### src/rtl/computer_pkg.sv
// Shared types for the RAM arbiter slice: access owner tags and default bus widths.
package computer_pkg;

  localparam int DEF_AW = 16;
  localparam int DEF_DW = 8;

  typedef enum logic [1:0] {
    OWN_NONE = 2'd0,
    OWN_CPU  = 2'd1,
    OWN_VID  = 2'd2
  } owner_t;

endpackage

### src/rtl/ram_arbiter_if.sv
// CPU, video and RAM-macro signals of the arbiter; slave = arbiter side, master = requesters/RAM.
interface ram_arbiter_if
  import computer_pkg::*;
#(
  parameter int AW = DEF_AW,
  parameter int DW = DEF_DW
);
  logic          cpu_req;
  logic          cpu_we;
  logic [AW-1:0] cpu_adr;
  logic [DW-1:0] cpu_dbo;
  logic          cpu_ack;
  logic [DW-1:0] cpu_dbi;
  logic          vid_req;
  logic [AW-1:0] vid_adr;
  logic          vid_ack;
  logic [DW-1:0] vid_q;
  logic [AW-1:0] ram_adr;
  logic [DW-1:0] ram_d;
  logic          ram_we;
  logic [DW-1:0] ram_q;

  modport slave (
    input  cpu_req, cpu_we, cpu_adr, cpu_dbo, vid_req, vid_adr, ram_q,
    output cpu_ack, cpu_dbi, vid_ack, vid_q, ram_adr, ram_d, ram_we
  );

  modport master (
    output cpu_req, cpu_we, cpu_adr, cpu_dbo, vid_req, vid_adr, ram_q,
    input  cpu_ack, cpu_dbi, vid_ack, vid_q, ram_adr, ram_d, ram_we
  );
endinterface

### src/rtl/arb_pick.sv
// Combinational grant decision: video first, CPU forced once it has lost STARVE_MAX times in a row.
module arb_pick
  import computer_pkg::*;
#(
  parameter int STARVE_MAX = 3
) (
  input  logic       cpu_elig_i,
  input  logic       vid_elig_i,
  input  logic       cpu_req_i,
  input  logic [3:0] starve_cnt_i,
  output owner_t     grant_o,
  output logic [3:0] starve_cnt_o
);
  localparam logic [3:0] SMAX = 4'(STARVE_MAX);

  always_comb begin
    grant_o      = OWN_NONE;
    starve_cnt_o = starve_cnt_i;
    if (cpu_elig_i && vid_elig_i)
      grant_o = (starve_cnt_i == SMAX) ? OWN_CPU : OWN_VID;
    else if (cpu_elig_i)
      grant_o = OWN_CPU;
    else if (vid_elig_i)
      grant_o = OWN_VID;

    // Only a loss while actually eligible counts as starvation.
    if (!cpu_req_i || grant_o == OWN_CPU)
      starve_cnt_o = 4'd0;
    else if (cpu_elig_i && grant_o == OWN_VID)
      starve_cnt_o = (starve_cnt_i >= SMAX) ? SMAX : starve_cnt_i + 4'd1;
  end
endmodule

### src/rtl/ram_arbiter.sv
// Two-requester arbiter for a single-port synchronous RAM: grant, RAM sample, capture+ack.
module ram_arbiter
  import computer_pkg::*;
#(
  parameter int AW         = DEF_AW,
  parameter int DW         = DEF_DW,
  parameter int STARVE_MAX = 3
) (
  input logic           clock_50,
  input logic           res,
  ram_arbiter_if.slave  bus
);
  localparam int STAGES = 2;

  // vld_q[0]=S1, vld_q[1]=S2, vld_q[2]=ack cycle
  logic [STAGES:0] vld_q;
  owner_t          own_q [STAGES+1];
  logic [1:0]      we_q;
  logic [3:0]      starve_cnt_q, starve_cnt_d;
  logic [AW-1:0]   ram_adr_q;
  logic [DW-1:0]   ram_d_q, cpu_dbi_q, vid_q_q;
  logic            ram_we_q;
  logic            cpu_busy, vid_busy;
  owner_t          grant;

  assign cpu_busy = (vld_q[0] && own_q[0] == OWN_CPU) || (vld_q[1] && own_q[1] == OWN_CPU);
  assign vid_busy = (vld_q[0] && own_q[0] == OWN_VID) || (vld_q[1] && own_q[1] == OWN_VID);

  arb_pick #(.STARVE_MAX(STARVE_MAX)) u_pick (
    .cpu_elig_i   (bus.cpu_req && !cpu_busy),
    .vid_elig_i   (bus.vid_req && !vid_busy),
    .cpu_req_i    (bus.cpu_req),
    .starve_cnt_i (starve_cnt_q),
    .grant_o      (grant),
    .starve_cnt_o (starve_cnt_d)
  );

  always_ff @(posedge clock_50 or negedge res) begin
    if (!res) begin
      vld_q        <= '0;
      own_q[0]     <= OWN_NONE;
      own_q[1]     <= OWN_NONE;
      own_q[2]     <= OWN_NONE;
      we_q         <= '0;
      starve_cnt_q <= '0;
      ram_adr_q    <= '0;
      ram_d_q      <= '0;
      ram_we_q     <= 1'b0;
      cpu_dbi_q    <= '0;
      vid_q_q      <= '0;
    end else begin
      starve_cnt_q <= starve_cnt_d;
      vld_q        <= {vld_q[STAGES-1:0], grant != OWN_NONE};
      own_q[0]     <= grant;
      own_q[1]     <= own_q[0];
      own_q[2]     <= own_q[1];
      we_q         <= {we_q[0], grant == OWN_CPU && bus.cpu_we};
      ram_we_q     <= grant == OWN_CPU && bus.cpu_we;
      if (grant == OWN_CPU) begin
        ram_adr_q <= bus.cpu_adr;
        ram_d_q   <= bus.cpu_dbo;
      end else if (grant == OWN_VID) begin
        ram_adr_q <= bus.vid_adr;
      end
      // ram_q reflects the address sampled one edge earlier, i.e. the S2 access.
      if (vld_q[1] && !we_q[1]) begin
        if (own_q[1] == OWN_CPU)
          cpu_dbi_q <= bus.ram_q;
        else if (own_q[1] == OWN_VID)
          vid_q_q <= bus.ram_q;
      end
    end
  end

  assign bus.cpu_ack = vld_q[STAGES] && own_q[STAGES] == OWN_CPU;
  assign bus.vid_ack = vld_q[STAGES] && own_q[STAGES] == OWN_VID;
  assign bus.cpu_dbi = cpu_dbi_q;
  assign bus.vid_q   = vid_q_q;
  assign bus.ram_adr = ram_adr_q;
  assign bus.ram_d   = ram_d_q;
  assign bus.ram_we  = ram_we_q;

endmodule
### src/flat_wrapper.sv
// flat-port wrapper written by rule: the top's interface ports become plain ports
module ram_arbiter_flat import computer_pkg::*;
#(
  parameter int AW         = DEF_AW,
  parameter int DW         = DEF_DW,
  parameter int STARVE_MAX = 3
)
  (clock_50, res, bus_cpu_req, bus_cpu_we, bus_cpu_adr, bus_cpu_dbo, bus_vid_req, bus_vid_adr, bus_ram_q, bus_cpu_ack, bus_cpu_dbi, bus_vid_ack, bus_vid_q, bus_ram_adr, bus_ram_d, bus_ram_we);
  ram_arbiter_if #(.AW(AW), .DW(DW)) bus_i ();
  input logic clock_50;
  input logic res;
  input wire logic [$bits(bus_i.cpu_req)-1:0] bus_cpu_req;
  input wire logic [$bits(bus_i.cpu_we)-1:0] bus_cpu_we;
  input wire logic [$bits(bus_i.cpu_adr)-1:0] bus_cpu_adr;
  input wire logic [$bits(bus_i.cpu_dbo)-1:0] bus_cpu_dbo;
  input wire logic [$bits(bus_i.vid_req)-1:0] bus_vid_req;
  input wire logic [$bits(bus_i.vid_adr)-1:0] bus_vid_adr;
  input wire logic [$bits(bus_i.ram_q)-1:0] bus_ram_q;
  output wire logic [$bits(bus_i.cpu_ack)-1:0] bus_cpu_ack;
  output wire logic [$bits(bus_i.cpu_dbi)-1:0] bus_cpu_dbi;
  output wire logic [$bits(bus_i.vid_ack)-1:0] bus_vid_ack;
  output wire logic [$bits(bus_i.vid_q)-1:0] bus_vid_q;
  output wire logic [$bits(bus_i.ram_adr)-1:0] bus_ram_adr;
  output wire logic [$bits(bus_i.ram_d)-1:0] bus_ram_d;
  output wire logic [$bits(bus_i.ram_we)-1:0] bus_ram_we;
  assign bus_i.cpu_req = bus_cpu_req;
  assign bus_i.cpu_we = bus_cpu_we;
  assign bus_i.cpu_adr = bus_cpu_adr;
  assign bus_i.cpu_dbo = bus_cpu_dbo;
  assign bus_i.vid_req = bus_vid_req;
  assign bus_i.vid_adr = bus_vid_adr;
  assign bus_i.ram_q = bus_ram_q;
  assign bus_cpu_ack = bus_i.cpu_ack;
  assign bus_cpu_dbi = bus_i.cpu_dbi;
  assign bus_vid_ack = bus_i.vid_ack;
  assign bus_vid_q = bus_i.vid_q;
  assign bus_ram_adr = bus_i.ram_adr;
  assign bus_ram_d = bus_i.ram_d;
  assign bus_ram_we = bus_i.ram_we;
  ram_arbiter #(.AW(AW), .DW(DW), .STARVE_MAX(STARVE_MAX)) u_core (.clock_50(clock_50), .res(res), .bus(bus_i));
endmodule
### config.mk
export PLATFORM = asap7
export DESIGN_NAME = ram_arbiter_flat
export DESIGN_NICKNAME = d
export VERILOG_FILES = /design/src/rtl/computer_pkg.sv /design/src/rtl/ram_arbiter_if.sv /design/src/rtl/arb_pick.sv /design/src/rtl/ram_arbiter.sv /design/src/flat_wrapper.sv
export SDC_FILE = /design/constraint.sdc
export NUM_CORES = 1
export LEC_CHECK = 0
export ABC_AREA = 1
export BUFFER_PORTS_ARGS = -buffer_cell BUFx2_ASAP7_75t_R
export CORE_AREA = 3 3 13 13.2
export CORNER = BC
export CTS_CLUSTER_SIZE = 10
export DETAILED_ROUTE_END_ITERATION = 6
export DIE_AREA = 0 0 16 16.2
export PLACE_DENSITY_LB_ADDON = 0.2
export SYNTH_ARGS = -nofsm -noshare
export SYNTH_HDL_FRONTEND = slang
export SYNTH_SLANG_ARGS = --single-unit
### constraint.sdc
# times in ps, capacitances in fF
create_clock -name clock_50 -period 267 [get_ports clock_50]
set_clock_uncertainty 20 [all_clocks]
set_input_delay 26.7 -clock clock_50 [delete_from_list [all_inputs] [get_ports clock_50]]
set_output_delay 26.7 -clock clock_50 [all_outputs]
set_load 1 [all_outputs]
### asap7_excerpts/config.mk
# From asap7/config.mk (excerpt)
# A value set with ?= is a default, which the design's own settings replace.
export DONT_USE_CELLS          = *x1p*_ASAP7* *xp*_ASAP7*
export DONT_USE_CELLS          += SDF* ICG*
export PLACE_DENSITY ?= 0.60
export MIN_ROUTING_LAYER       ?= M2
export MIN_CLK_ROUTING_LAYER   ?= M4
export MAX_ROUTING_LAYER       ?= M7
### asap7_excerpts/tech.lef
# From asap7/lef/asap7_tech_1x_201209.lef (excerpt)
LAYER M1
  TYPE ROUTING ;
  DIRECTION VERTICAL ;
  PITCH 0.036 ;
  WIDTH 0.018 ;
END M1
LAYER M2
  TYPE ROUTING ;
  DIRECTION HORIZONTAL ;
  WIDTH 0.018 ;
  PITCH 0.045 0.036 ;
END M2
LAYER M3
  TYPE ROUTING ;
  DIRECTION VERTICAL ;
  PITCH 0.036 ;
  WIDTH 0.018 ;
END M3
LAYER M4
  TYPE ROUTING ;
  DIRECTION HORIZONTAL ;
  PITCH 0.048 ;
  WIDTH 0.024 ;
END M4
LAYER M5
  TYPE ROUTING ;
  DIRECTION VERTICAL ;
  PITCH 0.048 ;
  WIDTH 0.024 ;
END M5
LAYER M6
  TYPE ROUTING ;
  DIRECTION HORIZONTAL ;
  PITCH 0.064 ;
  WIDTH 0.032 ;
END M6
LAYER M7
  TYPE ROUTING ;
  DIRECTION VERTICAL ;
  PITCH 0.064 ;
  WIDTH 0.032 ;
  TYPE ROUTING ;
  DIRECTION VERTICAL ;
END M7
# From asap7/lef/asap7sc7p5t_28_R_1x_220121a.lef (excerpt)
SITE asap7sc7p5t
  CLASS CORE ;
  SIZE 0.054 BY 0.270 ;
END asap7sc7p5t
### asap7_excerpts/setRC.tcl
# From asap7/setRC.tcl (excerpt)
# kohm/um and fF/um, for estimates until the routed wires are extracted.
set_layer_rc -layer M2 -resistance 4.62311E-02 -capacitance 1.84542E-01
set_layer_rc -layer M3 -resistance 3.63251E-02 -capacitance 1.53955E-01
set_layer_rc -layer M4 -resistance 2.03083E-02 -capacitance 1.89434E-01
set_layer_rc -layer M5 -resistance 1.93005E-02 -capacitance 1.71593E-01
set_layer_rc -layer M6 -resistance 1.18619E-02 -capacitance 1.76146E-01
set_layer_rc -layer M7 -resistance 1.25311E-02 -capacitance 1.47030E-01
set_wire_rc -signal -resistance 3.23151E-02 -capacitance 1.73323E-01
set_wire_rc -clock -resistance 5.13971E-02 -capacitance 1.44549E-01
### asap7_excerpts/cells.lib
/* Parts of the Liberty data used for synthesis and timing (excerpt, values as in the source). It
   holds, for a selection of cell families, the type with the most total area after synthesis (run
   1). Some cells of the worst setup path after synthesis (run 1) are included. Delay tables are
   given for some arcs of that path, cut to the rows and columns near its slews and loads. All files
   have the units and conditions of the first. Everything else is left out. */
/* asap7/lib/NLDM/asap7sc7p5t_AO_RVT_FF_nldm_211120.lib.gz */
library (asap7sc7p5t_AO_RVT_FF_nldm_211120) {
  delay_model : table_lookup;
  capacitive_load_unit (1,ff);
  leakage_power_unit : "1pW";
  time_unit : "1ps";
  voltage_unit : "1V";
  nom_temperature : 0;
  nom_voltage : 0.77;
  operating_conditions (PVT_0P77V_0C) {
    process : 1;
    temperature : 0;
    voltage : 0.77;
  }
  cell (AOI21x1_ASAP7_75t_R) {
    area : 0.11664;
    leakage_power () {
      value : 80.7926;
    }
    pin (Y) {
      direction : output;
      function : "(!A1 * !B) + (!A2 * !B)";
    }
    pin (A1) {
      direction : input;
      capacitance : 1.23979;
    }
    pin (A2) {
      direction : input;
      capacitance : 1.08977;
    }
    pin (B) {
      direction : input;
      capacitance : 1.24162;
    }
  }
}
/* asap7/lib/NLDM/asap7sc7p5t_INVBUF_RVT_FF_nldm_220122.lib.gz */
library (asap7sc7p5t_INVBUF_RVT_FF_nldm_211120) {
  lu_table_template (delay_template_7x7_x1) {
    variable_1 : input_net_transition;
    variable_2 : total_output_net_capacitance;
  }
  cell (BUFx12f_ASAP7_75t_R) {
    area : 0.26244;
    pin (Y) {
      direction : output;
      function : "A";
      timing () {
        related_pin : "A";
        timing_sense : positive_unate;
        timing_type : combinational;
        cell_rise (delay_template_7x7_x1) {
          index_1 ("40, 80, 160");
          index_2 ("11.52, 23.04, 46.08");
          values ( \
            "21.0962, 24.3763, 30.2871", \
            "25.5927, 28.9187, 34.8112", \
            "31.2327, 34.75, 40.7354" \
          );
        }
      }
    }
    pin (A) {
      direction : input;
      capacitance : 2.60175;
    }
  }
  cell (INVx1_ASAP7_75t_R) {
    area : 0.04374;
    leakage_power () {
      value : 32.6162;
    }
    pin (Y) {
      direction : output;
      function : "!A";
    }
    pin (A) {
      direction : input;
      capacitance : 0.683716;
    }
  }
  cell (INVx4_ASAP7_75t_R) {
    area : 0.08748;
    pin (Y) {
      direction : output;
      function : "!A";
      timing () {
        related_pin : "A";
        timing_sense : negative_unate;
        timing_type : combinational;
        cell_fall (delay_template_7x7_x1) {
          index_1 ("10, 20, 40");
          index_2 ("2.88, 5.76, 11.52");
          values ( \
            "5.67323, 7.83062, 11.2904", \
            "7.1301, 9.94438, 14.2799", \
            "8.92144, 12.7233, 18.5092" \
          );
        }
      }
    }
    pin (A) {
      direction : input;
      capacitance : 2.5933;
    }
  }
}
/* asap7/lib/NLDM/asap7sc7p5t_SIMPLE_RVT_FF_nldm_211120.lib.gz */
library (asap7sc7p5t_SIMPLE_RVT_FF_nldm_250407) {
  lu_table_template (delay_template_7x7) {
    variable_1 : input_net_transition;
    variable_2 : total_output_net_capacitance;
  }
  cell (NAND2x2_ASAP7_75t_R) {
    area : 0.1458;
    pin (Y) {
      direction : output;
      function : "(!A) + (!B)";
      timing () {
        related_pin : "A";
        timing_sense : negative_unate;
        timing_type : combinational;
        cell_rise (delay_template_7x7) {
          index_1 ("5, 10, 20");
          index_2 ("5.76, 11.52, 23.04");
          values ( \
            "13.6363, 21.3366, 36.6264", \
            "15.3199, 23.0438, 38.3531", \
            "18.7669, 26.515, 41.8539" \
          );
        }
      }
    }
    pin (A) {
      direction : input;
      capacitance : 2.09909;
    }
    pin (B) {
      direction : input;
      capacitance : 2.22176;
    }
  }
  cell (NOR2x1_ASAP7_75t_R) {
    area : 0.08748;
    cell_leakage_power : 45.8729;
    leakage_power () {
      value : 45.8729;
    }
    pin (Y) {
      direction : output;
      function : "(!A * !B)";
    }
    pin (A) {
      direction : input;
      capacitance : 1.08944;
    }
    pin (B) {
      direction : input;
      capacitance : 1.10419;
    }
  }
  cell (NOR2x2_ASAP7_75t_R) {
    area : 0.1458;
    pin (Y) {
      direction : output;
      function : "(!A * !B)";
      timing () {
        related_pin : "B";
        timing_sense : negative_unate;
        timing_type : combinational;
        cell_rise (delay_template_7x7) {
          index_1 ("5, 10, 20");
          index_2 ("1.44, 2.88");
          values ( \
            "6.09016, 8.06951", \
            "7.48035, 9.57951", \
            "9.25752, 12.0381" \
          );
        }
      }
    }
    pin (A) {
      direction : input;
      capacitance : 2.10831;
    }
    pin (B) {
      direction : input;
      capacitance : 2.22658;
    }
  }
}
/* asap7/lib/NLDM/asap7sc7p5t_SEQ_RVT_FF_nldm_220123.lib */
library (asap7sc7p5t_SEQ_RVT_FF_nldm_220123) {
  lu_table_template (delay_template_7x7) {
    variable_1 : input_net_transition;
    variable_2 : total_output_net_capacitance;
  }
  cell (DFFASRHQNx1_ASAP7_75t_R) {
    area : 0.37908;
    leakage_power () {
      value : 190.671;
    }
    pin (QN) {
      direction : output;
      function : "IQN";
      timing () {
        related_pin : "CLK";
        timing_sense : non_unate;
        timing_type : rising_edge;
        cell_fall (delay_template_7x7) {
          index_1 ("5, 10");
          index_2 ("5.76, 11.52, 23.04");
          values ( \
            "56.3899, 71.9257, 99.6584", \
            "57.9249, 73.4601, 101.169" \
          );
        }
      }
    }
    pin (CLK) {
      direction : input;
      capacitance : 0.503152;
    }
    pin (D) {
      direction : input;
      capacitance : 0.623429;
    }
    pin (RESETN) {
      direction : input;
      capacitance : 0.802909;
    }
    pin (SETN) {
      direction : input;
      capacitance : 1.16446;
    }
    ff (IQN,IQNN) {
      clear : "!SETN";
      clocked_on : "CLK";
      next_state : "!D";
      preset : "!RESETN";
    }
  }
}
Word-level counts from Yosys, hierarchy flattened
Index checks and enable logic that the tools add are counted. W data, S select, Z words.

Word-level logic and storage cells: 56. Latch bits: 0. Input bits: 53. Memories: 0. RAM bits: 0. Output and inout port bits: 43. Register bits: 56. Bits in read-only memories: 0.

Bitwise gates (word level): 1. Equality and inequality tests: 9. $add $sub $neg: 1. Reductions and logical operators: 24. Magnitude comparators: 1. Divide/modulo/power cells: 0. Shift operators: 0. Multiply operators: 0. Multiplexer cells: 9.

Operators by type and width (count): $mux W16 (2); $logic_and A1 B1 Y1 (12); $mux W4 (3); $eq A2 B1 Y1 const B (4); $eq A2 B2 Y1 const B (4); $mux W2 (4); $reduce_bool A2 Y1 (3); $add A4 B1 Y4 const B (1); $eq A4 B2 Y1 const B (1); $ge A4 B2 Y1 const B (1); $logic_not A1 Y1 (4); $logic_or A1 B1 Y1 (3); $reduce_and A3 Y1 (1); $reduce_and A2 Y1 (1); $not A1 Y1 (1).

Logic depth before layout (Yosys ltp)
Gate-level depths: netlist (run 1).

Word-level depth: 12. Mapped depth: 9. Gate-level depth less buffers: 7.

Modules after synthesis
A second synthesis (run 1) with hierarchy kept.

Cells, all modules: 272. Area, all modules: 41.990 um^2.

By module, submodules not included: ram_arbiter (sequential area each 20.849 um^2, cells an instance 250, area an instance 39.789 um^2, times used 1); arb_pick (sequential area each 0.000 um^2, cells an instance 22, area an instance 2.202 um^2, times used 1).

Worst setup path after synthesis (run 1)
OpenSTA, ideal clock, no wires.

Kind: flip-flop to flip-flop. From: reg u_core.own_q[2] (netlist name). To: reg u_core.starve_cnt_q[1]. Path buffers: 2. Required time: 232.3 ps. Cell stages (with the launch flop): 10. Setup slack: 44.5 ps. Clock period less this slack: 222.5 ps. Library setup time: 14.7 ps. Arrival: 187.8 ps. Cells stage by stage: DFFASRHQNx1 -> INVx4 -> NAND3x2 -> NAND3x2 -> INVx4 -> BUFx12f -> NAND2x2 -> BUFx12f -> NAND2x2 -> NOR2x2.

Cells in the longest elaborated chain, start to end: 11. Elaborated cells on any way between the ends: 20. Classes of those cells: 4 x eq/ne; 4 x mux; 12 x reduce/logical.

Ends and longest elaborated chain: start: declaration (RTL line ram_arbiter.sv:17) `owner_t own_q [STAGES+1];`; $eq A2 B2 Y1 (RTL line ram_arbiter.sv:27) `assign vid_busy = (vld_q[0] && own_q[0] == OWN_VID) || (vld_q[1] && own_q[1] == OWN_VID);`; $logic_and A1 B1 Y1 (RTL line ram_arbiter.sv:27); $logic_or A1 B1 Y1 (RTL line ram_arbiter.sv:27); $logic_not A1 Y1 (RTL line ram_arbiter.sv:31) `.vid_elig_i (bus.vid_req && !vid_busy),`; $logic_and A1 B1 Y1 (RTL line ram_arbiter.sv:31); $mux W2 (RTL line arb_pick.sv:23) `else if (vid_elig_i)`; $mux W2 (RTL line arb_pick.sv:21) `else if (cpu_elig_i)`; $mux W2 (RTL line arb_pick.sv:19) `if (cpu_elig_i && vid_elig_i)`; $eq A2 B1 Y1 / $eq A2 B2 Y1 (equally long branches) (RTL line arb_pick.sv:27, arb_pick.sv:29); $logic_or A1 B1 Y1 / $logic_and A1 B1 Y1 (equally long branches) (RTL line arb_pick.sv:27, arb_pick.sv:29); $mux W4 / $reduce_bool A2 Y1 (equally long branches); end signal: assignment (RTL line ram_arbiter.sv:52) `starve_cnt_q <= starve_cnt_d;`; end: declaration (RTL line ram_arbiter.sv:19) `logic [3:0] starve_cnt_q, starve_cnt_d;`.

Parallel ways exist; a longest one is shown, timed or not. A chain may end at the register's enable or synchronous reset.

Worst setup path after layout (run 1)
From: reg u_core.own_q[2] (netlist name). To: reg u_core.ram_d_q[2] (netlist: u_core.bus.ram_d[2]).

Cells in the longest elaborated chain, start to end: 9. Elaborated cells on any way between the ends: 15. Classes of those cells: 3 x eq/ne; 3 x mux; 9 x reduce/logical.

Ends and longest elaborated chain: $eq A2 B2 Y1 (RTL line ram_arbiter.sv:27); $logic_and A1 B1 Y1 (RTL line ram_arbiter.sv:27); $logic_or A1 B1 Y1 (RTL line ram_arbiter.sv:27); $logic_not A1 Y1 (RTL line ram_arbiter.sv:31); $logic_and A1 B1 Y1 (RTL line ram_arbiter.sv:31); $mux W2 (RTL line arb_pick.sv:23); $mux W2 (RTL line arb_pick.sv:21); $mux W2 * (RTL line arb_pick.sv:19); $eq A2 B1 Y1 * (RTL line ram_arbiter.sv:59) `if (grant == OWN_CPU) begin`; end signal: assignment (RTL line ram_arbiter.sv:61) `ram_d_q <= bus.cpu_dbo;`; end: declaration (RTL line ram_arbiter.sv:21) `logic [DW-1:0] ram_d_q, cpu_dbi_q, vid_q_q;`.

Every way passes the cells marked *; elsewhere a longest branch is shown, timed or not.

Use of the excerpt's cells after synthesis (run 1)
Cells by type: DFFASRHQNx1 (count 53, area of all instances 20.091 um^2); AOI21x1 (count 42, area of all instances 4.899 um^2); NOR2x1 (count 36, area of all instances 3.149 um^2); INVx1 (count 70, area of all instances 3.062 um^2); BUFx12f (count 2, area of all instances 0.525 um^2); NAND2x2 (count 2, area of all instances 0.292 um^2); NOR2x2 (count 2, area of all instances 0.292 um^2); INVx4 (count 2, area of all instances 0.175 um^2); types not in the excerpt (15) (count 86, area of all instances 8.981 um^2); total (count 295, area of all instances 41.466 um^2).

Cell delays on the worst setup path before layout (run 1)
OpenSTA, ideal clock, no wires.

Kind: flip-flop to flip-flop. Launch clock arrival: 0.0 ps.

Arc by arc: DFFASRHQNx1 (pins CLK->QN, edge in and out rise->fall, input slew 0.0 ps, fanout 4, load 6.52 fF, cell delay 56.9 ps, arrival at the output 56.9 ps); INVx4 (pins A->Y, edge in and out fall->rise, input slew 44.0 ps, fanout 2, load 3.44 fF, cell delay 12.3 ps, arrival at the output 69.2 ps); NAND3x2 (pins B->Y, edge in and out rise->fall, input slew 14.8 ps, fanout 1, load 2.89 fF, cell delay 10.0 ps, arrival at the output 79.2 ps); NAND3x2 (pins A->Y, edge in and out fall->rise, input slew 14.2 ps, fanout 8, load 9.80 fF, cell delay 22.2 ps, arrival at the output 101.4 ps); INVx4 (pins A->Y, edge in and out rise->fall, input slew 39.9 ps, fanout 2, load 4.82 fF, cell delay 11.5 ps, arrival at the output 112.8 ps); BUFx12f (pins A->Y, edge in and out fall->fall, input slew 14.4 ps, fanout 10, load 12.53 fF, cell delay 17.2 ps, arrival at the output 130.0 ps); NAND2x2 (pins A->Y, edge in and out fall->rise, input slew 10.0 ps, fanout 9, load 11.44 fF, cell delay 22.9 ps, arrival at the output 153.0 ps); BUFx12f (pins A->Y, edge in and out rise->rise, input slew 40.4 ps, fanout 10, load 11.61 fF, cell delay 21.2 ps, arrival at the output 174.1 ps); NAND2x2 (pins B->Y, edge in and out rise->fall, input slew 11.3 ps, fanout 1, load 2.22 fF, cell delay 7.6 ps, arrival at the output 181.7 ps); NOR2x2 (pins B->Y, edge in and out fall->rise, input slew 9.4 ps, fanout 1, load 0.62 fF, cell delay 6.1 ps, arrival at the output 187.8 ps).

Arrival: 187.8 ps. Required time: 232.3 ps. Setup slack: 44.5 ps.

==> results of run 1 <==
==> metal layers <==
metal  wire (microns)  vias up  track usage, %
M1                  -     1408               -
M2                323     1826            8.60
M3                514      236            9.96
M4                162       61            3.47
M5                 99        0            2.47
M6                  0        0               0
M7                  0        -               0
==> repair_timing <==
action                    4_1_cts  5_1_grt
resized for setup               0        0
hold endpoints to repair       78       39
hold buffers                  106       36
==> metrics by stage <==
step | utilization [%] | setup slack (ps) | cell area [sq um] | power [uW]
2_1_floorplan | - | 44.5 | 43.7 | 954
3_3_place_gp | 53.7 | 47.2 | 51.8 | 1130
3_5_place_dp | 53.7 | 43.4 | 51.8 | 1130
4_1_cts | 62.4 | 27.8 | 60.3 | 1370
5_1_grt | 65.2 | 16.5 | 62.9 | 1440
6_report | 65.2 | 25.6 | 62.9 | 1380
==> registers in the layout (all words and copies together) (netlist names) <==
signal and count:
u_core.we_q 2, u_core.bus.vid_q 8, u_core.bus.ram_d 8, u_core.bus.ram_adr 16, u_core.starve_cnt_q 2, u_core.bus.cpu_dbi 8
u_core.own_q 6, u_core.vld_q 3
==> critical path, cell delays in order (launching register included) <==
cell,delay (ps)
DFFASRHQNx1,67
INVx4,13
NAND3x2,10
NAND3x2,13
INVx4,17
NAND2x2,41
NOR2x1,15
BUFx2,18
AOI21x1,9
==> power by group through the flow <==
stage	combinational [uW]	clock, uW	sequential, uW
final	696	154	532
after floorplan	422	0	532
after detailed placement	592	0	541
after CTS	684	156	532
after global routing	742	163	540
after global placement	587	0	539
==> cell usage after synthesis, drive strengths merged <==
cell and count:
INV 74, DFFASRHQN 53, AOI21 42, NOR2 38, NAND2 29, OAI21 16, BUF 11, OA21 9
AO21 8, NAND3 5, AND2 3, AND3 3, NOR3 2, OR3 1, TIEHI 1
==> kinds of logic (layout without fill, tap and decap cells) <==
logic type / Yosys count / after routing
buffers and inverters: 85 / 324
and+or+nand+nor: 81 / 81
AOI/OAI and AO/OA: 75 / 75
DFF: 53 / 53
other: 1 / 53
==> how the worst min path moves through the flow <==
stage                              start                     to  depth (start not counted)
after CTS                   bus_ram_q[7]  u_core.bus.cpu_dbi[7]                          2
final                                res    u_core.bus.ram_d[6]                          2
after floorplan                      res  u_core.bus.cpu_dbi[0]                          0
after detailed placement  u_core.we_q[0]         u_core.we_q[1]                          1
after global placement    u_core.we_q[0]         u_core.we_q[1]                          1
after global routing                 res    u_core.bus.vid_q[7]                          2
==> area by class of cell <==
class                      count  area (sq um)  share of cell area (%)
inverter                      74          3.35                    5.33
tap                           72          2.10                    3.34
multi-input combinational    156          16.6                    26.4
clock inverter                 2         0.204                   0.324
tie                           53          2.32                    3.68
clock buffer                   6         0.539                   0.857
timing repair buffer         242          17.7                    28.2
sequential                    53          20.1                    31.9
==> metrics.yaml, run 1 <==
floorplan:
  core_area_sq_um: 96.6
  ios: 96
  initial_utilization_pct: 42.9
  chipHeight_microns: 16.2
  core.rowCount: 36
  die_x_microns: 16
  dieArea_sq_um: 259
placement:
  port_buffers: 95
  gp_congestion: 0.514
  placed_cells: 508
  hpwlAfterDp_microns: 779
cells_and_area:
  fin_cells: 658
  area_growth_pct: 51.8
  mostFrequentLayoutCell: "BUFx2"
  antennaDiodeCount: 0
  mostFrequentLayoutCells: "BUFx2 (242), INVx1 (70), DFFASRHQNx1 (53), TIEHIx1 (53), AOI21x1 (42)"
  num-fill-cells: 574
  fin_nets: 638
  drive_gt1_share_pct: 46.6
timing:
  setup_viol_count_final: 0
  fin_crit_ps: 241
  hold_viol_final: 3
  whs_ps: -4.59
  slew_headroom_pct: 40.2
  finalCritPeriodShare_pct: 90.4
  tightestPinTransition_ps: 191
  slew_violations: 0
  setup_tns_ps: 0
  max_freq_ghz: 4.14
  rsz0062_at_grt: "false"
worst_setup_path:
  r2r_end: "u_core.bus.ram_d[2]"
  worstPathRequired_ps: 277
  cp-startpoint: "u_core.own_q[2]"
  cp_max_fo: 18
  crit_arrival_ps: 252
  r2r-start: "u_core.own_q[2]"
  endpoint: "u_core.bus.ram_d[2]"
  crit_path_start_kind: "flip-flop"
  rr_worst_depth: 8
  cp-end-kind: "flip-flop"
  crit_type: "reg -> reg"
  reg2reg_slack_ps: 26
power_and_ir_drop:
  internal-power_uw: 848
  p_switching_uw: 535
  p_per_area_nw_per_um2: 22000
  irDropWorstVdd_uv: 5780
  seq_power_share_pct: 38.5
  p_sw_share_pct: 38.7
  combPwrFrac_pct: 50.4
  p_leak_uw: 0.0285
  power_frac_clock_pct: 11.2
logic_synthesis:
  synth_top_area_cell: "DFFASRHQNx1"
  ys_warn_count: 1
  synth_comb_area_leader: "compound AO/OA/AOI/OAI gates"
  synth-simple-area-share_pct: 19.8
  synth-xor-area-share_pct: 0
  synthTopCellsByArea: "DFFASRHQNx1 (48%), AOI21x1 (12%), NOR2x1 (7.6%)"
  synth_cell_types: 23
  avgSynthCellArea_sq_um: 0.141
  synth_top_area_share_pct: 48.5
  yosys_register_bits: 53
  syn_area_sq_um: 41.5
  synth_fa_ha_area_share_pct: 0
  syn_inst: 295
  ys_seq_area_share_pct: 48.5
  synth_compound_area_share_pct: 20.2
route:
  postRouteAntennaNets: 0
  drtPass1Iterations: 2
  finalWirelength_microns: 1100
  drt_iter0_markers: 65
  viasPerCell: 5.37
  vias: 3531
  avgRoutedWirePerCell_microns: 1.67
  post-route-drc-count: 0
global_route:
  grt_pass1_vias: 3389
  grt_pass1_wl_microns: 1680
  overflow: 0
  grt_max_degree: 54
  track_usage_pct: 4.98
clocking:
  cts_buffer_depth: 2
  postCtsSetupRepairBufs: 0
  insertion_delay_ps: 43
  cts_tree: "built"
  clockRootBuffer: "BUFx2"
  ctsHtreeMaxLevel: 2
  cts_num_sinks: 53
  clkTransAtPathRegs_ps: 38
  cts_made_buffers: 5
status:
  violations: "negative hold slack"
  status: "finished, violations left"
flow_run:
  maxCapViolCount: 0
hold_path:
  hold_path.class: "in -> async"
Power figures use the tool's default switching activity.
==> inputs of run 2 (changes only) <==
--- a/config.mk
+++ b/config.mk
@@ -16,3 +16,4 @@
 export SYNTH_ARGS = -nofsm -noshare
 export SYNTH_HDL_FRONTEND = slang
 export SYNTH_SLANG_ARGS = --single-unit
+export TNS_END_PERCENT = 100
==> constraint.sdc (replaced) <==
# times in ps, capacitances in fF
create_clock -name clock_50 -period 290 [get_ports clock_50]
set_clock_uncertainty 20 [all_clocks]
set_input_delay 29 -clock clock_50 [delete_from_list [all_inputs] [get_ports clock_50]]
set_output_delay 29 -clock clock_50 [all_outputs]
set_load 1 [all_outputs]
==> metrics.yaml, run 2 (synthesis results as in run 1) <==
route:
  postRouteAntennaNets: 0
  avgRoutedWirePerCell_microns: 1.63
  finalWirelength_microns: 1050
  drt_iter0_markers: 67
  viasPerCell: 5.26
  vias: 3395
  drtPass1Iterations: 2
  post-route-drc-count: 0
placement:
  port_buffers: 95
  place_area_sq_um: 51.7
  gp_congestion: 0.523
  hpwlAfterDp_microns: 762
  placed_cells: 507
timing:
  max_freq_ghz: 3.80
  setup_viol_count_final: 0
  tightestPinTransition_ps: 175
  whs_ps: 0.724
  hold_viol_final: 0
  finalCritPeriodShare_pct: 90.7
  slew_violations: 0
  rsz0062_at_grt: "false"
  setup_tns_ps: 0
  slew_headroom_pct: 45.2
  fin_crit_ps: 263
cells_and_area:
  num-fill-cells: 575
  area_growth_pct: 49.6
  mostFrequentLayoutCells: "BUFx2 (231), INVx1 (70), DFFASRHQNx1 (53), TIEHIx1 (53), AOI21x1 (42)"
  largest_reg_flops: 16
  fin_nets: 626
  final_cell_area_sq_um: 62.0
  drive_gt1_share_pct: 45.5
  antennaDiodeCount: 0
  fin_cells: 646
  mostFrequentLayoutCell: "BUFx2"
  final_util_pct: 64.2
global_route:
  use_m4_pct: 3.31
  grt_pass1_vias: 3379
  use_m3_pct: 9.58
  grt_util_m2_pct: 8.50
  grt_max_degree: 54
  track_usage_pct: 4.86
  grt_pass1_wl_microns: 1640
  overflow: 0
  grt.busiest_layer: "M3"
clocking:
  ctsHtreeMaxLevel: 2
  cts_made_buffers: 5
  cts_buffer_depth: 2
  cts_tree: "built"
  postCtsSetupRepairBufs: 0
  clkTransAtPathRegs_ps: 37
  ctsHoldBuffers: 106
  insertion_delay_ps: 43
  post_cts_resized: 0
  cts_num_sinks: 53
  clockRootBuffer: "BUFx2"
worst_setup_path:
  cp_max_fo: 20
  crit_type: "reg -> reg"
  cp-end-kind: "flip-flop"
  crit_path_start_kind: "flip-flop"
  crit_arrival_ps: 273
  r2r-start: "u_core.own_q[2]"
  crit_chain: "INVx4, NAND3x2, NAND3x2, INVx4, NAND2x2, NOR2x1, BUFx2, AOI21x1"
  max_stage_delay_ps: 67
  slowest_stage: "DFFASRHQNx1"
  cpLargestDelayFamily: "simple AND/OR/NAND/NOR gates"
  r2r_end: "u_core.bus.ram_d[7]"
  worstPathRequired_ps: 300
  rr_worst_depth: 8
  cp_num_buf_inv: 3
  reg2reg_slack_ps: 27
floorplan:
  core.rowCount: 36
  dieArea_sq_um: 259
  core_area_sq_um: 96.6
  die_x_microns: 16
  ios: 96
  chipHeight_microns: 16.2
  initial_utilization_pct: 42.9
power_and_ir_drop:
  power_frac_clock_pct: 11.2
  internal-power_uw: 777
  seq_power_share_pct: 38.7
  p_leak_uw: 0.0280
  combPwrFrac_pct: 50.1
  irDropWorstVdd_uv: 6870
  p_per_area_nw_per_um2: 20400
  p_switching_uw: 487
  p_sw_share_pct: 38.5
status:
  status: "complete, no violations"
hold_path:
  hp-start: "bus_cpu_adr[15]"
  hold_path.class: "in -> reg"
  min_to: "u_core.bus.ram_adr[15]"
  holdPathStages: 6
flow_run:
  maxCapViolCount: 0
[run 2: cell types whose count changed in the layout (fill, tap and decap cells not counted), sizes merged]
| cell | previous run | this run |
|---|---|---|
| BUF | 248 | 236 |
[run 2: worst max path at each step]
stage | endpoint | startpoint | slack, ps | cells after the start
4_1_cts | u_core.bus.ram_d[0] | u_core.own_q[2] | 35 | 8
2_1_floorplan | u_core.starve_cnt_q[1] | u_core.own_q[2] | 67 | 9
3_5_place_dp | u_core.bus.ram_d[0] | u_core.own_q[2] | 52 | 7
3_3_place_gp | u_core.bus.ram_d[0] | u_core.own_q[2] | 55 | 7
6_report | u_core.bus.ram_d[7] | u_core.own_q[2] | 27 | 8
5_1_grt | u_core.bus.ram_d[0] | u_core.own_q[2] | 14 | 8
[run 2: per-stage QoR]
stage	setup WS, ps	total power, uW
3_3_place_gp	54.7	1030
4_1_cts	34.6	1260
6_report	27.0	1260
2_1_floorplan	67.5	879
3_5_place_dp	51.5	1040
5_1_grt	14.2	1320
[run 2: power by group through the flow]
stage	Combinational [uW]	Sequential, uW	Clock (uW)
final	634	489	141
after floorplan	389	490	0
after CTS	628	490	144
after global routing	675	496	149
after detailed placement	542	497	0
after global placement	539	496	0
[run 2: layer usage]
layer	share of wire, %	vias up	routed length [microns]
M1	-	1384	-
M6	0	0	0
M5	9.0	4	94
M4	13	68	136
M7	0	-	0
M3	47	146	491
M2	31	1793	327
[run 2: worst register-to-register path: cells and delay by family (launching register included)]
| kind | cells | stage delay (ps) |
|---|---|---|
| simple gates | 4 | 101 |
| flops | 1 | 67 |
| buf+inv | 3 | 54 |
| compound gates | 1 | 8 |
[run 2: cell type report]
type / count / area, sq um / area share (%)
Clock buffer: 6 / 0.539 / 0.870
Clock inverter: 2 / 0.204 / 0.329
Inverter: 74 / 3.35 / 5.41
Multi-Input combinational cell: 156 / 16.6 / 26.8
Sequential cell: 53 / 20.1 / 32.4
Tap cell: 72 / 2.10 / 3.38
Tie cell: 53 / 2.32 / 3.74
Timing Repair Buffer: 230 / 16.8 / 27.1
==> inputs of run 3 (changes only) <==
--- a/config.mk
+++ b/config.mk
@@ -7,12 +7,15 @@
 export LEC_CHECK = 0
 export ABC_AREA = 1
 export BUFFER_PORTS_ARGS = -buffer_cell BUFx2_ASAP7_75t_R
-export CORE_AREA = 3 3 13 13.2
+export CELL_PAD_IN_SITES_DETAIL_PLACEMENT = 1
+export CELL_PAD_IN_SITES_GLOBAL_PLACEMENT = 2
+export CORE_AREA = 3 3 13.9 14.1
 export CORNER = BC
 export CTS_CLUSTER_SIZE = 10
 export DETAILED_ROUTE_END_ITERATION = 6
-export DIE_AREA = 0 0 16 16.2
-export PLACE_DENSITY_LB_ADDON = 0.2
+export DIE_AREA = 0 0 16.9 17.1
+export PLACE_DENSITY_LB_ADDON = 0.1
+export RECOVER_POWER = 100
 export SYNTH_ARGS = -nofsm -noshare
 export SYNTH_HDL_FRONTEND = slang
 export SYNTH_SLANG_ARGS = --single-unit
==> metrics.yaml, run 3 (synthesis results as in run 1) <==
status:
  status: "finished, violations left"
  violations: "negative hold slack"
power_and_ir_drop:
  internal-power_uw: 773
  irDropWorstVdd_uv: 6250
  p_leak_uw: 0.0276
  seq_power_share_pct: 38.8
  combPwrFrac_pct: 50.0
  finalPower_uw: 1260
  p_per_area_nw_per_um2: 20400
  p_switching_uw: 486
  power_frac_clock_pct: 11.2
  p_sw_share_pct: 38.6
cells_and_area:
  num-fill-cells: 932
  mostFrequentLayoutCell: "BUFx2"
  mostFrequentLayoutCells: "BUFx2 (223), INVx1 (71), DFFASRHQNx1 (53), TIEHIx1 (53), AOI21x1 (42)"
  antennaDiodeCount: 0
  area_growth_pct: 48.8
  largest_reg_flops: 16
  fin_nets: 621
  drive_gt1_share_pct: 44.5
timing:
  finalCritPeriodShare_pct: 91.8
  rsz0062_at_grt: "false"
  max_freq_ghz: 3.76
  slew_violations: 0
  setup_tns_ps: 0
  whs_ps: -1.46
  setup_viol_count_final: 0
  hold_viol_final: 3
  slew_headroom_pct: 38.8
  fin_crit_ps: 266
  tightestPinTransition_ps: 196
floorplan:
  ios: 96
  core.rowCount: 40
  die_x_microns: 16.9
  core_area_sq_um: 117
  initial_utilization_pct: 35.4
  chipHeight_microns: 17.1
  dieArea_sq_um: 289
worst_setup_path:
  max_stage_delay_ps: 64
  rr_worst_depth: 8
  r2r-start: "u_core.own_q[2]"
  crit_type: "reg -> reg"
  worstPathRequired_ps: 303
  timing.critical_path.mode_cell: "INVx4"
  r2r_end: "u_core.bus.ram_d[1]"
  cp-end-kind: "flip-flop"
  crit_chain: "INVx4, NAND3x2, NAND3x1, INVx4, NAND2x2, NOR2x1, BUFx2, AOI21x1"
  crit_arrival_ps: 279
  reg2reg_slack_ps: 24
  crit_path_start_kind: "flip-flop"
  slowest_stage: "DFFASRHQNx1"
  cp_max_fo: 20
route:
  avgRoutedWirePerCell_microns: 1.77
  drt_iter0_markers: 76
  postRouteAntennaNets: 0
  drtPass1Iterations: 4
  post-route-drc-count: 0
  viasPerCell: 5.26
  vias: 3408
  finalWirelength_microns: 1150
clocking:
  cts_made_buffers: 5
  cts_buffer_depth: 2
  ctsHtreeMaxLevel: 2
  postCtsSetupRepairBufs: 0
  clockRootBuffer: "BUFx4"
  cts_tree: "built"
  post_cts_resized: 0
  cts_num_sinks: 53
  insertion_delay_ps: 45
  clkTransAtPathRegs_ps: 23
global_route:
  grt_pass1_vias: 3376
  overflow: 0
  track_usage_pct: 4.70
  grt_max_degree: 54
  grt_pass1_wl_microns: 1730
placement:
  port_buffers: 95
  hpwlAfterDp_microns: 806
  gp_congestion: 0.521
hold_path:
  hold_path.class: "in -> async"
flow_run:
  maxCapViolCount: 0
## run 3: what timing repair did
item	4_1_cts	5_1_grt
endpoints found under the setup margin	0	0
hold endpoints to repair	44	19
hold buffers	106	20
## run 3: area by class of cell
type	count	area, sq um	share of cell area, %
flip-flops and latches	53	20.1	32.6
multi-input cells	156	16.5	26.7
repair buffers	225	16.4	26.6
inverters	74	3.34	5.41
well taps	80	2.33	3.78
tie cells	53	2.32	3.76
clock buffers	5	0.510	0.827
clock inverters	2	0.190	0.307
## run 3: metrics by stage
| step | hold WS, ps | std cells | instance area [sq um] | utilization [%] | setup WS [ps] |
|---|---|---|---|---|---|
| floorplan | -7.90 | 347 | 43.7 | - | 67.5 |
| global placement | 12.9 | 515 | 52.0 | 44.3 | 52.3 |
| detailed placement | 13.3 | 515 | 52.0 | 44.3 | 49.5 |
| CTS | -25.2 | 628 | 60.4 | 51.5 | 37.8 |
| global route | 0.173 | 648 | 61.7 | 52.6 | 12.0 |
| finish | -1.46 | 648 | 61.7 | 52.6 | 23.9 |
## run 3: worst max-delay path by stage
stage / start / endpoint / slack (ps)
after CTS: u_core.own_q[2] / u_core.bus.ram_d[0] / 38
after global routing: u_core.vld_q[1] / u_core.bus.ram_d[6] / 12
after floorplan: u_core.own_q[2] / u_core.starve_cnt_q[1] / 67
final: u_core.own_q[2] / u_core.bus.ram_d[1] / 24
after global placement: u_core.own_q[2] / u_core.bus.ram_d[7] / 52
after detailed placement: u_core.own_q[2] / u_core.bus.ram_d[3] / 50
## run 3: layer usage
layer,GRT usage (%),vias up,routed length [microns]
M4,3.53,78,149
M7,0,-,0
M6,0,0,0
M2,8.40,1801,382
M5,2.54,2,91
M3,8.80,153,523
M1,-,1374,-
## run 3: power groups by stage
stage | registers, uW | clock network, uW | logic, uW
final | 489 | 141 | 630
after global placement | 497 | 0 | 541
after global routing | 496 | 151 | 674
after floorplan | 490 | 0 | 389
after CTS | 490 | 144 | 632
after detailed placement | 498 | 0 | 546
## run 3: critical path, delay by kind of cell (launching register included)
kind	cells	cell delay (ps)
compound gates	1	8
buf+inv	3	54
flops	1	64
simple gates	4	94
